$ cat config.mk
export PLATFORM = asap7
export DESIGN_NAME = mem_responder
export DESIGN_NICKNAME = d
export VERILOG_FILES = /design/src/rtl/mem_pkg.sv /design/src/rtl/mem_responder.sv
export SDC_FILE = /design/constraint.sdc
export NUM_CORES = 1
export LEC_CHECK = 0
export ABC_CLOCK_PERIOD_IN_PS = 730
export BUFFER_PORTS_ARGS = -buffer_cell BUFx2_ASAP7_75t_R
export CAP_MARGIN = 5
export CORE_MARGIN = 2.5
export CORE_UTILIZATION = 55
export CORNER = WC
export DETAILED_ROUTE_END_ITERATION = 7
export GPL_TIMING_DRIVEN = 1
export PLACE_DENSITY = 0.81
export SYNTH_ARGS = -nofsm -noshare
export SYNTH_HDL_FRONTEND = slang
export SYNTH_SLANG_ARGS = --single-unit
$ cat constraint.sdc
# times in ps, capacitances in fF
create_clock -name clk -period 730 [get_ports clk]
set_input_delay 182.5 -clock clk [delete_from_list [all_inputs] [get_ports clk]]
set_output_delay 182.5 -clock clk [all_outputs]
set_load 1 [all_outputs]
$ cat src/rtl/mem_pkg.sv
// mem_pkg: shared state encoding, SRAM geometry and request validation for mem_responder
package mem_pkg;
    localparam int SRAM_AW = 16;
    localparam int BYTES_PER_WORD = 4;
    typedef enum logic [1:0] {IDLE, XFER, RTAIL, RESP} state_t;
    function automatic logic req_reject(input logic rd, input logic wr, input logic [31:0] a);
        return (rd && wr) || (a[1:0] != 2'b00) || (a[31:16] != 16'h0000);
    endfunction
endpackage

$ cat src/rtl/mem_responder.sv
// mem_responder: serves 32-bit bus reads/writes as four byte accesses to an 8-bit synchronous SRAM
module mem_responder
    import mem_pkg::*;
(
    input  logic               clk,
    input  logic               reset,
    input  logic               mem_read,
    input  logic               mem_write,
    input  logic [31:0]        addr,
    input  logic [31:0]        bus_in,
    output logic [31:0]        bus_out,
    output logic               bus_oe,
    output logic               busy,
    output logic               fault,
    output logic [SRAM_AW-1:0] sram_addr,
    output logic [7:0]         sram_wdata,
    output logic               sram_we,
    output logic               sram_oe,
    input  logic [7:0]         sram_rdata
);
    state_t             r_state;
    state_t             w_next;
    logic [SRAM_AW-1:0] r_base;
    logic [31:0]        r_wdata;
    logic [31:0]        r_shift;
    logic [1:0]         r_k;
    logic               r_rd;
    logic               r_fault;
    logic               w_req;
    logic               w_capture;
    logic               w_last;
    logic [31:0]        w_wbyte;

    assign w_req     = mem_read | mem_write;
    assign w_last    = r_k == 2'(BYTES_PER_WORD - 1);
    assign w_capture = (r_state == XFER && r_k != 2'd0) || r_state == RTAIL;
    assign w_wbyte   = r_wdata >> {r_k, 3'b000};

    // state register
    always_ff @(posedge clk) begin
        r_state <= reset ? IDLE : w_next;
    end

    // next state and state-decoded outputs
    always_comb begin
        w_next     = r_state;
        busy       = 1'b0;
        fault      = 1'b0;
        bus_oe     = 1'b0;
        bus_out    = '0;
        sram_addr  = '0;
        sram_wdata = '0;
        sram_we    = 1'b0;
        sram_oe    = 1'b0;
        case (r_state)
            IDLE: w_next = !w_req ? IDLE : req_reject(mem_read, mem_write, addr) ? RESP : XFER;
            XFER: begin
                busy       = 1'b1;
                sram_addr  = r_base + SRAM_AW'(r_k);
                sram_we    = !r_rd;
                sram_oe    = r_rd;
                sram_wdata = r_rd ? 8'h00 : w_wbyte[7:0];
                w_next     = !w_last ? XFER : r_rd ? RTAIL : RESP;
            end
            RTAIL: begin
                busy   = 1'b1;
                w_next = RESP;
            end
            RESP: begin
                fault   = r_fault;
                bus_oe  = r_rd;
                bus_out = (r_rd && !r_fault) ? r_shift : '0;
                w_next  = IDLE;
            end
            default: w_next = IDLE;
        endcase
    end

    // request latch, byte counter and little-endian shift-in of read bytes
    always_ff @(posedge clk) begin
        if (reset) begin
            r_base  <= '0;
            r_wdata <= '0;
            r_shift <= '0;
            r_k     <= '0;
            r_rd    <= 1'b0;
            r_fault <= 1'b0;
        end else begin
            if (r_state == IDLE && w_req) begin
                r_base  <= addr[SRAM_AW-1:0];
                r_wdata <= bus_in;
                r_rd    <= mem_read & ~mem_write;
                r_fault <= req_reject(mem_read, mem_write, addr);
                r_k     <= '0;
                r_shift <= '0;
            end else if (r_state == XFER) begin
                r_k <= r_k + 2'd1;
            end
            if (w_capture) r_shift <= {sram_rdata, r_shift[31:8]};
        end
    end
endmodule

Word level (Yosys, flattened, before mapping)
Index checks and enable logic that the tools add are counted.
{ "totals": {"inputBits": 76, "output_inout_bits": 61, "regBits": 86, "word_cells": 50} }
{ "op_classes": {"reduce_logical": 16, "shifts": 1, "mux": 17, "eq_ne": 4, "n_addsub": 2, "n_bitwise": 3} }
{ "ops": {"columns": ["operator", "n"], "rows": [
  ["$mux 32", 4],
  ["$shr 32x5->8", 1],
  ["$add 16x2->16", 1],
  ["$mux 16", 1],
  ["$mux 8", 2],
  ["$reduce_bool 16->1", 1],
  ["$pmux 2 s4", 1],
  ["$eq 2x2->1 const B", 3],
  ["$mux 1", 6],
  ["$mux 2", 3],
  ["$reduce_bool 2->1", 3],
  ["$logic_and 1x1->1", 4],
  ["$reduce_or 2->1", 2],
  ["$logic_or 1x1->1", 3],
  ["$add 2x1->2 const B", 1],
  ["$eq 2x1->1 const B", 1],
  ["$logic_not 1->1", 2],
  ["$logic_not 2->1", 1],
  ["$and 1x1->1", 1],
  ["$not 1->1", 1],
  ["$or 1x1->1", 1]
]} }

Longest topological paths before layout
Gate-level depths: netlist of the first run.
{ "logic_depth": {"depth_word": 6, "depth_mapped": 9, "depth_no_buf": 6} }

Least setup slack after synthesis of the first run
OpenSTA, ideal clock, no wires.
{ "synth_path": {"path_kind": "register -> output", "from": "reg r_k[0]", "to": "out sram_addr[14]", "t_required_ps": 547.5, "path_stages_with_launch": 10, "slack_ps": 52.7, "t_arrival_ps": 494.8, "n_path_buf": 4, "cell_sequence": "DFFHQNx1 -> BUFx3 -> BUFx2 -> OR2x2 -> FAx1 -> INVx1 -> OR5x1 -> BUFx3 -> OA211x2 -> BUFx3"} }
{ "synth_between": {"elab_chain_len": 2} }
{ "synth_rtl": {"columns": ["item", "line", "text"], "rows": [
  ["from (decl)", "mem_responder.sv:26", "logic [1:0] r_k;"],
  ["from (signal assigned)", "mem_responder.sv:97", "r_k <= r_k + 2'd1;"],
  ["$add 16x2->16", "mem_responder.sv:59", "sram_addr = r_base + SRAM_AW'(r_k);"],
  ["$mux 16", "mem_responder.sv:55", "case (r_state)"],
  ["to (decl)", "mem_responder.sv:15", "output logic [SRAM_AW-1:0] sram_addr,"]
]} }
No other way between the ends.

Worst setup path after layout of the first run
{ "layout_path": {"from": "reg r_k[0]", "to": "out sram_addr[15]"} }
The elaborated chain is that of the path after synthesis.

==> results.json, run 1 <==
{
  "slew_headroom_pct": 14.6,
  "crit_start": "r_k[0]$_SDFFE_PP0P_",
  "drt_pass1_iterations": 6,
  "place_congestion": 0.553,
  "cp_slowest_cell": "OR5x1",
  "worst_setup_path_start_kind": "flop",
  "pwr_density_cell_nw_per_um2": 3480,
  "cp-endpoint": "sram_addr[15]",
  "yosys.area.top_type": "DFFHQNx1",
  "dieArea_um2": 268,
  "cts_buffers": 9,
  "tightestPinTransition_ps": 273,
  "synth.cell_area_um2": 71.3,
  "max_freq_mhz": 1410,
  "cts_root_buffer": "BUFx4",
  "setup_slack_ps": 19.9,
  "status": "completed",
  "drv_cap": 0,
  "num_vias": 5258,
  "utilization_pct": 62.7,
  "num_rows": 41,
  "r2r-end": "r_shift[9]$_SDFFE_PP0P_",
  "syn_to_final_growth_pct": 10.5,
  "clk_pin_slew_ps": 42,
  "final_antenna_net_count": 0,
  "gr-total-overflow": 0,
  "syn_nets": 657,
  "dp.final_hpwl_um": 1190,
  "final_common_cell": "BUFx2",
  "setup-violations-final": 0,
  "drt_first_iter_violations": 172,
  "grt_start_max_net_pins": 61,
  "synth_cells": 580,
  "wl_per_cell_um": 2.17,
  "hold_class": "reg -> reg",
  "synth.area.top_cells": "DFFHQNx1, OA211x2, NAND2x1",
  "end_kind": "output port",
  "routed_wl_um": 1580,
  "ys_seq_elements": 86,
  "setup_total_negative_slack_ps": 0,
  "wl_m2_um": 529,
  "ys.flop_type": "DFFHQNx1",
  "viasPerCell": 7.21,
  "synth_top_area_share_pct": 35.2,
  "die_w_um": 16.4,
  "cpLargestDelayFamily": "simple AND/OR/NAND/NOR gates",
  "total_power_mw": 0.274,
  "rr_worst_depth": 6,
  "critPathBufInv": 2,
  "fin_cells": 729,
  "async_flop_share_pct": 0,
  "n_antenna_cell": 0,
  "nets": 719,
  "crit_required_ps": 548,
  "drc": 0,
  "io_pins": 137,
  "critPathArrivalTime_ps": 528,
  "cts_tree": "done",
  "layout_common_cells": "BUFx2, DFFHQNx1, OA211x2, NAND2x1, INVx1",
  "layout-drive-gt1-share_pct": 48.4,
  "cts.path.max_buffers": 2,
  "period_minus_slack_ps": 710,
  "avgSynthCellArea_um2": 0.123,
  "dr_wl_m3_um": 699,
  "crit_path_cell_trace": "OR2x2 -> FAx1 -> INVx2 -> OR5x1 -> OR3x1 -> AND3x2 -> BUFx2",
  "post-place-ws_ps": 82.0,
  "grt_pass1_wl_um": 2420,
  "slew_violations": 0,
  "wl_m4_um": 219,
  "cts_htree_levels": 3,
  "yosysUniqueCellTypes": 32,
  "worst-setup-path-type": "reg -> out",
  "seq_area_frac_synth_pct": 35.2,
  "p_leak_nw": 1000,
  "clk_latency_ps": 94,
  "ys.warnings.count": 1,
  "finalCritPeriodShare_pct": 97.3,
  "peakVddDrop_mv": 1.34,
  "cp_num_cells": 7,
  "cpPeakStageDelay_ps": 102,
  "rrSetupSlack_ps": 181,
  "critPathMaxFanout": 6,
  "initial_core_util_pct": 56.8,
  "coreArea_um2": 126,
  "clkSinkCount": 86,
  "grt_pass1_vias": 4842,
  "reg2reg_from": "r_k[0]$_SDFFE_PP0P_",
  "finClkSkew_ps": 6.69,
  "dp.cells": 707,
  "portBuffers": 136,
  "track_usage_pct": 6.97,
  "finalHoldViolCount": 0,
  "die_h_um": 16.4
}
==> metrics by stage <==
step                      instance area [um2]  hold WS, ps
after detailed placement                 76.2         98.2
after floorplan                          71.3         95.1
after global placement                   76.2         97.8
after global routing                     78.8         98.2
final                                    78.8         91.8
after CTS                                78.4         94.0
==> power breakdown <==
part | total [mW] | switching [mW] | internal [mW] | leakage, nW
logic | 0.0648 | 0.0309 | 0.0332 | 732
clock network | 0.0766 | 0.0384 | 0.0381 | 36.7
registers | 0.133 | 0.00861 | 0.124 | 233
==> state kept, by name (all words and copies together), names as in the netlist <==
signal / count
r_k: 2
r_wdata: 32
r_rd: 1
r_base: 16
r_state: 2
r_fault: 1
r_shift: 32
==> cell families (layout without fill, tap and decap cells) <==
logic type	after synthesis	in the layout	share of synthesized area [%]
xor+xnor	5	5	1.15
fa+ha+maj	1	1	0.286
buf+inv	138	205	13.9
flops	86	86	35.2
simple gates	193	193	25.0
compound gates	157	157	24.5
==> worst min path at each step <==
stage,startpoint,to,depth (start not counted)
finish,r_shift[31]$_SDFFE_PP0P_,r_shift[23]$_SDFFE_PP0P_,2
global route,r_shift[25]$_SDFFE_PP0P_,r_shift[17]$_SDFFE_PP0P_,2
CTS,r_shift[31]$_SDFFE_PP0P_,r_shift[23]$_SDFFE_PP0P_,2
detailed placement,r_shift[26]$_SDFFE_PP0P_,r_shift[18]$_SDFFE_PP0P_,2
global placement,r_shift[24]$_SDFFE_PP0P_,r_shift[16]$_SDFFE_PP0P_,2
floorplan,r_shift[24]$_SDFFE_PP0P_,r_shift[16]$_SDFFE_PP0P_,2
==> synthesized netlist by cell type, types with 2 or more instances <==
cell and n:
BUFx2 48, AND4x1 9, AND3x2 2, XOR2x2 2
OR2x2 30, AND2x2 7, OA21x2 27, AOI21x1 26
BUFx6f 2, OR3x1 12, OAI21x1 6, INVx1 37
DFFHQNx1 86, BUFx4f 3, XNOR2x2 2, AO31x2 2
BUFx3 46, INVx2 2, NOR3x1 2, OA211x2 68
AND3x1 21, NOR2x1 25, AO21x1 26, OR4x1 33
NAND2x1 49
==> worst reg2reg max path: stages (launching register included) <==
cell and delay [ps]:
DFFHQNx2 98, BUFx2 107, AND2x2 69, OR3x1 93, BUFx2 87, AO21x1 53
AOI21x1 19
==> what timing repair did <==
| item | 4_1_cts | 5_1_grt |
|---|---|---|
| endpoints found under the setup margin | 4 | 5 |
| setup buffers | 2 | 4 |
| pin swaps | 1 | 4 |
| hold buffers | 0 | 0 |
| resized for setup | 1 | 0 |
==> final cells by class <==
cell class	count	area (um2)
fillers	675	46.8
flip-flops and latches	86	25.1
repair buffers	150	11.2
clock buffers	13	1.79
clock inverters	3	0.248
multi-input cells	356	36.3
inverters	39	1.76
well taps	82	2.39
==> metal layers <==
layer / part of all wire (%) / track usage, %
M2: 33 / 13.2
M6: 0 / 0
M3: 44 / 12.9
M5: 8.6 / 3.57
M7: 0 / 0
M4: 14 / 4.81
Power figures use the tool's default switching activity.
==> run 2: changes to the inputs <==
--- a/config.mk
+++ b/config.mk
@@ -9,11 +9,12 @@
 export BUFFER_PORTS_ARGS = -buffer_cell BUFx2_ASAP7_75t_R
 export CAP_MARGIN = 5
 export CORE_MARGIN = 2.5
-export CORE_UTILIZATION = 55
+export CORE_UTILIZATION = 56
 export CORNER = WC
+export CTS_BUF_LIST = BUFx4_ASAP7_75t_R BUFx8_ASAP7_75t_R
 export DETAILED_ROUTE_END_ITERATION = 7
 export GPL_TIMING_DRIVEN = 1
-export PLACE_DENSITY = 0.81
+export PLACE_DENSITY = 0.83
 export SYNTH_ARGS = -nofsm -noshare
 export SYNTH_HDL_FRONTEND = slang
 export SYNTH_SLANG_ARGS = --single-unit
==> results.json, run 2 (synthesis gave the netlist of run 1 again) <==
{
  "clkSinkCount": 86,
  "cts_tree": "done",
  "viasPerCell": 7.15,
  "period_minus_slack_ps": 711,
  "clk_latency_ps": 95,
  "clk_pin_slew_ps": 43,
  "crit_required_ps": 548,
  "num_vias": 5223,
  "peakVddDrop_mv": 1.80,
  "grt_start_max_net_pins": 49,
  "finClkSkew_ps": 6.24,
  "place_congestion": 0.552,
  "grt_pass1_vias": 5061,
  "finalHoldViolCount": 0,
  "pwr_density_cell_nw_per_um2": 3320,
  "hold_depth": 2,
  "cts_root_buffer": "BUFx4",
  "portBuffers": 136,
  "utilization_pct": 62.8,
  "layout_common_cells": "BUFx2, DFFHQNx1, OA211x2, NAND2x1, INVx1",
  "drt_pass1_iterations": 4,
  "p_leak_nw": 985,
  "cts_buffers": 9,
  "cp_slowest_cell": "DFFHQNx1",
  "hold_buffers": 0,
  "num_rows": 41,
  "dp.final_hpwl_um": 1210,
  "final_common_cell": "BUFx2",
  "grt_pass1_wl_um": 2500,
  "n_antenna_cell": 0,
  "fillerInstances": 655,
  "syn_to_final_growth_pct": 9.59,
  "slew_headroom_pct": 21.5,
  "critPathMaxFanout": 5,
  "tightestPinTransition_ps": 251,
  "layout-drive-gt1-share_pct": 48.5,
  "cts.path.max_buffers": 2,
  "initial_core_util_pct": 57.3,
  "drv_cap": 0,
  "rr_worst_depth": 6,
  "routed_wl_um": 1590,
  "worst-setup-path-type": "reg -> out",
  "coreArea_um2": 124,
  "final_antenna_net_count": 0,
  "setup_total_negative_slack_ps": 0,
  "r2r-end": "r_shift[6]$_SDFFE_PP0P_",
  "cts_htree_levels": 3,
  "end_kind": "output port",
  "top_regs": "r_shift: 32 flops, r_wdata: 32 flops, r_base: 16 flops",
  "min_to": "r_shift[16]$_SDFFE_PP0P_",
  "hold_class": "reg -> reg",
  "setup-violations-final": 0,
  "io_pins": 137,
  "min-delay-start": "r_shift[24]$_SDFFE_PP0P_",
  "dieArea_um2": 265,
  "cpPeakStageDelay_ps": 96,
  "die_w_um": 16.3,
  "drc": 0,
  "max_freq_mhz": 1410,
  "finalCritPeriodShare_pct": 97.4,
  "slew_violations": 0,
  "rrSetupSlack_ps": 177,
  "status": "completed",
  "nets": 720,
  "gr-total-overflow": 0,
  "critPathArrivalTime_ps": 529,
  "drt_first_iter_violations": 176,
  "die_h_um": 16.3,
  "crit_path_cell_trace": "OR2x2 -> FAx1 -> INVx2 -> BUFx3 -> OR3x1 -> OR4x1 -> AND3x1 -> BUFx2",
  "reg2reg_from": "r_k[0]$_SDFFE_PP0P_",
  "wl_per_cell_um": 2.17,
  "worst_setup_path_start_kind": "flop",
  "track_usage_pct": 7.19
}
run 2: cell types whose count changed in the layout (fill, tap and decap cells not counted), sizes merged:
cell	delta
INV	+4
BUF	-3
run 2: stage by stage:
| stage | power, mW | hold slack [ps] | cells | worst slack (ps) | area, um2 |
|---|---|---|---|---|---|
| 6_report | 0.259 | 91.7 | 730 | 18.8 | 78.1 |
| 5_1_grt | 0.267 | 95.0 | 730 | -0.000611 | 78.1 |
| 4_1_cts | 0.259 | 92.1 | 727 | 2.07 | 77.9 |
| 3_5_place_dp | 0.201 | 98.3 | 707 | 81.1 | 76.0 |
| 3_3_place_gp | 0.200 | 97.3 | 707 | 91.5 | 76.0 |
| 2_1_floorplan | 0.201 | 95.1 | 580 | 52.7 | 71.3 |
run 2: cell type report:
class / instances / area [um2] / area share (%)
flip-flops and latches: 86 / 25.1 / 32.1
multi-input cells: 356 / 36.3 / 46.5
well taps: 82 / 2.39 / 3.06
clock inverters: 7 / 0.598 / 0.765
inverters: 39 / 1.76 / 2.26
repair buffers: 151 / 11.1 / 14.1
clock buffers: 9 / 0.919 / 1.18
run 2: power breakdown:
part           total, mW  leakage [nW]  internal, mW  switching, mW
Sequential         0.133           233         0.124        0.00862
Clock             0.0616          24.4        0.0213         0.0403
Combinational     0.0650           727        0.0333         0.0310
run 2: timing repair:
item,in CTS,in global routing
cloned,0,0
pin swaps,1,2
endpoints found under the setup margin,5,8
setup buffers,4,3
resized for setup,1,0
run 2: worst max-delay path: cells and delay by family (launching register included):
kind	cells	cell delay, ps
simple gates	4	200
flops	1	96
buf+inv	3	90
fa+ha+maj	1	47
run 2: worst max path at each step:
| stage | startpoint | endpoint | slack (ps) |
|---|---|---|---|
| after floorplan | r_k[0]$_SDFFE_PP0P_ | sram_addr[14] | 53 |
| after global placement | r_base[0]$_SDFFE_PP0P_ | sram_addr[15] | 91 |
| after detailed placement | r_base[0]$_SDFFE_PP0P_ | sram_addr[15] | 81 |
| after CTS | r_base[0]$_SDFFE_PP0P_ | sram_addr[15] | 2 |
| after global routing | r_k[0]$_SDFFE_PP0P_ | sram_addr[12] | -0.0006 |
| final | r_base[0]$_SDFFE_PP0P_ | sram_addr[12] | 19 |
run 2: layer usage:
metal,GRT usage (%),vias up,routed length [um]
M7,0,-,0
M6,0,0,0
M5,3.90,0,148
M4,4.46,100,205
M3,13.4,336,709
M2,13.7,2707,524
M1,-,2080,-
